## src/rtl/microseq_control.sv

```systemverilog
// microseq_control: microcoded sequencer with a loadable control store,
// an opcode dispatch table, wait-on-memory stalls and a timeout trap.
module microseq_control #(
  parameter int                 OPC_W    = 4,
  parameter int                 CW_W     = 32,
  parameter int                 UADDR_W  = 6,
  parameter logic [UADDR_W-1:0] TRAP_VEC = 6'h3C,
  parameter int                 PRIV_BIT = 2
) (
  input  logic                    clk,
  input  logic                    reset,
  input  logic                    start,
  input  logic [OPC_W-1:0]        opcode,
  input  logic [3:0]              cond,
  input  logic                    mem_ready,
  input  logic                    timeout,
  input  logic                    ld_en,
  input  logic                    ld_sel,
  input  logic [UADDR_W-1:0]      ld_addr,
  input  logic [CW_W+UADDR_W+4:0] ld_data,
  output logic [CW_W-1:0]         ctrl,
  output logic [UADDR_W-1:0]      upc,
  output logic [1:0]              state,
  output logic                    trap
);

  localparam int MW_W   = CW_W + UADDR_W + 5;
  localparam int UDEPTH = 1 << UADDR_W;
  localparam int DDEPTH = 1 << OPC_W;
  localparam int NX_LSB = CW_W;
  localparam int CS_LSB = CW_W + UADDR_W;
  localparam int SQ_LSB = CW_W + UADDR_W + 2;

  typedef enum logic [1:0] {
    S_IDLE = 2'd0,
    S_RUN  = 2'd1,
    S_WAIT = 2'd2,
    S_HALT = 2'd3
  } state_e;

  typedef enum logic [2:0] {
    SQ_NEXT  = 3'd0,
    SQ_JUMP  = 3'd1,
    SQ_DISP  = 3'd2,
    SQ_CJUMP = 3'd3,
    SQ_FEND  = 3'd4,
    SQ_WAIT  = 3'd5,
    SQ_HALT  = 3'd6,
    SQ_RSVD  = 3'd7
  } seq_e;

  // Neither array is reset: contents are only meaningful once loaded.
  logic [MW_W-1:0]    store_q [UDEPTH];
  logic [UADDR_W-1:0] disp_q  [DDEPTH];

  state_e             state_q;
  logic [UADDR_W-1:0] upc_q;
  logic               trap_q;

  logic [MW_W-1:0]    uword;
  logic [CW_W-1:0]    u_ctrl;
  logic [UADDR_W-1:0] u_next;
  logic [1:0]         u_csel;
  seq_e               u_seq;
  logic [UADDR_W-1:0] upc_inc;
  logic               busy;
  logic               ld_ok;
  logic               trap_hit;

  assign uword    = store_q[upc_q];
  assign u_ctrl   = uword[CW_W-1:0];
  assign u_next   = uword[NX_LSB +: UADDR_W];
  assign u_csel   = uword[CS_LSB +: 2];
  assign u_seq    = seq_e'(uword[SQ_LSB +: 3]);
  assign upc_inc  = upc_q + UADDR_W'(1);
  assign busy     = (state_q == S_RUN) || (state_q == S_WAIT);
  assign ld_ok    = ld_en && !busy && !reset;
  assign trap_hit = timeout && !cond[PRIV_BIT];

  always_ff @(posedge clk) begin
    if (ld_ok) begin
      if (ld_sel)
        disp_q[ld_addr[OPC_W-1:0]] <= ld_data[UADDR_W-1:0];
      else
        store_q[ld_addr] <= ld_data;
    end
  end

  always_ff @(posedge clk) begin
    if (reset) begin
      state_q <= S_IDLE;
      upc_q   <= '0;
      trap_q  <= 1'b0;
    end else begin
      trap_q <= 1'b0;
      unique case (state_q)
        S_IDLE, S_HALT: begin
          if (start) begin
            state_q <= S_RUN;
            upc_q   <= '0;
          end
        end
        S_RUN: begin
          unique case (u_seq)
            SQ_NEXT:  upc_q <= upc_inc;
            SQ_JUMP:  upc_q <= u_next;
            SQ_DISP:  upc_q <= disp_q[opcode];
            SQ_CJUMP: upc_q <= cond[u_csel] ? u_next : upc_inc;
            SQ_FEND: begin
              if (trap_hit) begin
                upc_q  <= TRAP_VEC;
                trap_q <= 1'b1;
              end else begin
                upc_q  <= '0;
              end
            end
            SQ_WAIT: begin
              // Ready on the first cycle is a plain step, no stall.
              if (mem_ready)
                upc_q <= upc_inc;
              else
                state_q <= S_WAIT;
            end
            SQ_HALT, SQ_RSVD: state_q <= S_HALT;
          endcase
        end
        S_WAIT: begin
          if (mem_ready) begin
            state_q <= S_RUN;
            upc_q   <= upc_inc;
          end
        end
      endcase
    end
  end

  assign ctrl  = busy ? u_ctrl : '0;
  assign upc   = upc_q;
  assign state = state_q;
  assign trap  = trap_q;

endmodule

```

## config.mk

```make
export PLATFORM = asap7
export DESIGN_NAME = microseq_control
export DESIGN_NICKNAME = d
export VERILOG_FILES = /design/src/rtl/microseq_control.sv
export SDC_FILE = /design/constraint.sdc
export NUM_CORES = 2
export LEC_CHECK = 0
export CAP_MARGIN = 20
export CORE_MARGIN = 1.5
export CORE_UTILIZATION = 43
export CORNER = WC
export DETAILED_ROUTE_END_ITERATION = 10
export DONT_BUFFER_PORTS = 1
export GPL_ROUTABILITY_DRIVEN = 0
export PLACE_DENSITY = 0.57
export SLEW_MARGIN = 15
export SYNTH_ARGS = -nofsm -noshare
export SYNTH_HDL_FRONTEND = slang
export SYNTH_SLANG_ARGS = --single-unit
```

## constraint.sdc

```tcl
# times in ps, capacitances in fF
create_clock -name clk -period 1180 [get_ports clk]
set_clock_uncertainty 15 [all_clocks]
set_input_delay 236 -clock clk [delete_from_list [all_inputs] [get_ports clk]]
set_output_delay 236 -clock clk [all_outputs]
set_load 2 [all_outputs]
```

==> results.sh <==
export IMPL_status="finished clean"
export IMPL_cts_tree="done"
export IMPL_grt_pass1_vias=111000
export IMPL_core_area_sq_um=4470
export IMPL_whs_ps=39.3
export IMPL_place_area_sq_um=1880
export IMPL_drt_pass1_iterations=7
export IMPL_worstHoldStart="reset"
export IMPL_setup_viol_count_final=0
export IMPL_tns_ps=0
export IMPL_synth_net_count=15600
export IMPL_row_count=247
export IMPL_cp_required_ps=929
export IMPL_rrSetupSlack_ps=198
export IMPL_initial_utilization_pct=43.2
export IMPL_path_max_fanout=38
export IMPL_cts_max_level=4
export IMPL_start_kind="register"
export IMPL_synth_area_sq_um=1930
export IMPL_postCtsHoldBufs=0
export IMPL_yosys_warnings=1
export IMPL_end_kind="output port"
export IMPL_r2r_cells=12
export IMPL_synth_comb_area_leader="compound AO/OA/AOI/OAI gates"
export IMPL_syn2layout_area_growth_pct=2.83
export IMPL_clockRootBuffer="BUFx16f"
export IMPL_fin_crit_ps=1152
export IMPL_layout_drive_gt1_share_pct=17.8
export IMPL_first_iter_violations=3258
export IMPL_wl_mm=51.9
export IMPL_grt_usage_pct=12.2
export IMPL_synthDistinctLibCells=41
export IMPL_synth_xor_area_share_pct=0.0582
export IMPL_dieWidth_um=70.0
export IMPL_avgSynthCellArea_sq_um=0.124
export IMPL_relSlewSlack_pct=17.5
export IMPL_vdd_ir_drop_max_mv=1.72
export IMPL_finalHoldViolations=0
export IMPL_grt_max_degree=92
export IMPL_n_antenna_cell=0
export IMPL_path_clk_slew_ps=21
export IMPL_dp_hpwl_mm=31.2
export IMPL_power_density_nw_per_um2=3850
export IMPL_pin_count=105
export IMPL_tightest_slew_ps=264
export IMPL_regArea_sq_um=835
export IMPL_synthAdderAreaFrac_pct=0
export IMPL_yosys_area_share_simple_pct=23.0
export IMPL_ant_nets=0
export IMPL_rsz0062_at_grt="true"
export IMPL_max_freq_ghz=0.868
export IMPL_num_vias=132000
export IMPL_worst_ep_arrival_time_ps=901
export IMPL_final_cell_area_sq_um=1980
export IMPL_yosysSeqAreaShare_pct=43.3
export IMPL_fillers=22700
export IMPL_hp_class="input port to register"
export IMPL_ys_seq_elements=2863
export IMPL_synth_cells=15500
export IMPL_synth_compound_area_share_pct=26.1
export IMPL_die_area_sq_um=4900
export IMPL_wire_per_inst_um=3.35
export IMPL_die_y_um=70.0
export IMPL_vias_per_cell=8.51
export IMPL_multi_input_area_sq_um=950
export IMPL_cts_buffer_depth=4
export IMPL_hold_depth=1
export IMPL_leakagePower_uw=26.2
export IMPL_grt_ovfl_total=0
export IMPL_cts_sinks=2863
export IMPL_critical_path_class="register to output port"
export IMPL_slew_violations=0
export IMPL_cts_buffers=172
export IMPL_grt_pass1_wl_mm=72.7
export IMPL_final_period_utilization_pct=97.6
export IMPL_portBuffers=0
export IMPL_remaining_drc_errors=0
export IMPL_clk_latency_ps=181
export IMPL_maxCapViolCount=0
export IMPL_finish_net_count=14700
[kinds of logic (layout without fill, tap and decap cells)]
family	count (synthesis)	after routing
buf+inv	2237	1438
compound gates	5358	5358
simple gates	5078	5078
flops	2863	2863
xor+xnor	7	7
[worst max-delay path by stage]
stage | endpoint | startpoint | slack [ps] | cells past startpoint
after floorplan | ctrl[11] | register | 240 | 15
after global placement | ctrl[4] | register | 155 | 9
after detailed placement | ctrl[4] | register | 151 | 9
after CTS | ctrl[15] | register | 1 | 12
after global routing | ctrl[17] | register | -0.7 | 9
final | ctrl[29] | register | 28 | 12
[per-stage QoR]
step / power (uW) / setup WS [ps] / utilization [%] / instances
after floorplan: 5080 / 240 / - / 15500
after global placement: 5470 / 155 / 42.2 / 15200
after detailed placement: 5460 / 151 / 42.2 / 15200
after CTS: 7640 / 1.11 / 44.4 / 15500
after global routing: 7850 / -0.716 / 44.4 / 15500
final: 7640 / 27.9 / 44.4 / 15500
[timing repair]
item	CTS	global route
resized for setup	7	11
setup buffers	8	0
endpoints found under the setup margin	29	11
[area by class of cell]
| cell class | count | share of cell area (%) |
|---|---|---|
| timing repair buffer | 476 | 2.58 |
| clock inverter | 29 | 0.259 |
| clock buffer | 282 | 4.69 |
| sequential | 2863 | 42.1 |
| tap | 743 | 1.09 |
| multi-input combinational | 10400 | 47.9 |
| inverter | 651 | 1.45 |
[placed cells by master (no fill, tap or decap), types with 3 or more instances in the layout]
cell,count
BUFx4f,42
OR3x1,362
AO222x2,4
OA31x2,3
BUFx5,106
AND3x1,200
AO22x1,8
INVx4,4
AO33x2,4
AO221x1,30
BUFx16f,18
OA211x2,763
OR4x1,6
OR2x2,70
AOI211x1,23
AND4x1,13
BUFx3,85
INVx1,644
AOI22x1,4
OAI22x1,8
AOI21x1,58
OAI21x1,113
BUFx10,38
AO32x1,3
AO21x1,4240
DFFHQNx1,2857
INVx3,16
AND2x2,881
NOR2x1,2874
OA21x2,90
BUFx2,175
DFFHQNx3,6
BUFx24,173
CKINVDCx12,4
NAND2x1,666
BUFx6f,120
XNOR2x2,6
[registers in the layout (all words and copies together), names as in the netlist, named ones only]
signal and flops:
trap 1, disp_q 96, state 2, upc 6
store_q 2752
[cells in the mapped netlist, drive strengths merged]
library cell / count / area [sq um]
AND2: 881 / 77.1
AND3: 201 / 17.6
AND4: 13 / 1.33
AND5: 1 / 0.117
AO21: 4240 / 371
AO22: 9 / 1.20
AO221: 30 / 4.37
AO222: 4 / 0.700
AO31: 1 / 0.233
AO32: 3 / 0.350
AO33: 4 / 0.583
AOI21: 58 / 6.77
AOI211: 23 / 4.02
AOI22: 4 / 0.583
AOI221: 1 / 0.204
BUF: 1586 / 117
DFFHQN: 2863 / 835
INV: 651 / 28.5
NAND2: 666 / 58.3
NAND3: 2 / 0.321
NOR2: 2874 / 251
NOR3: 1 / 0.160
OA21: 90 / 9.19
OA211: 763 / 89.0
OA22: 2 / 0.292
OA31: 3 / 0.656
OA33: 2 / 0.292
OAI21: 113 / 13.2
OAI22: 8 / 1.17
OR2: 70 / 6.12
OR3: 362 / 31.7
OR4: 6 / 0.612
OR5: 1 / 0.117
XNOR2: 6 / 0.962
XOR2: 1 / 0.160
[per-layer routing]
metal	share of wire [%]	vias to the layer above	track usage, %	routed length [um]
M1	-	49500	-	-
M2	42	75400	30.6	21900
M3	48	6346	24.9	24700
M4	8.7	487	2.37	4530
M5	1.4	4	1.22	752
M6	0.0077	0	0	4
M7	0	-	0	0
[critical path, cell delays in order, from the launching register on]
cell	delay, ps
DFFHQNx3	109
BUFx6f	42
BUFx3	42
BUFx6f	35
AND2x2	62
AO21x1	33
AO21x1	30
AO21x1	34
AND3x1	31
OR3x1	52
OA211x2	62
AOI211x1	77
BUFx6f	56
[where the power goes]
group	total (uW)	internal (uW)	switching (uW)
clock	2230	1380	843
sequential	2910	2710	184
combinational	2510	1250	1240
Note: power is estimated with default switching activity, not from simulation.
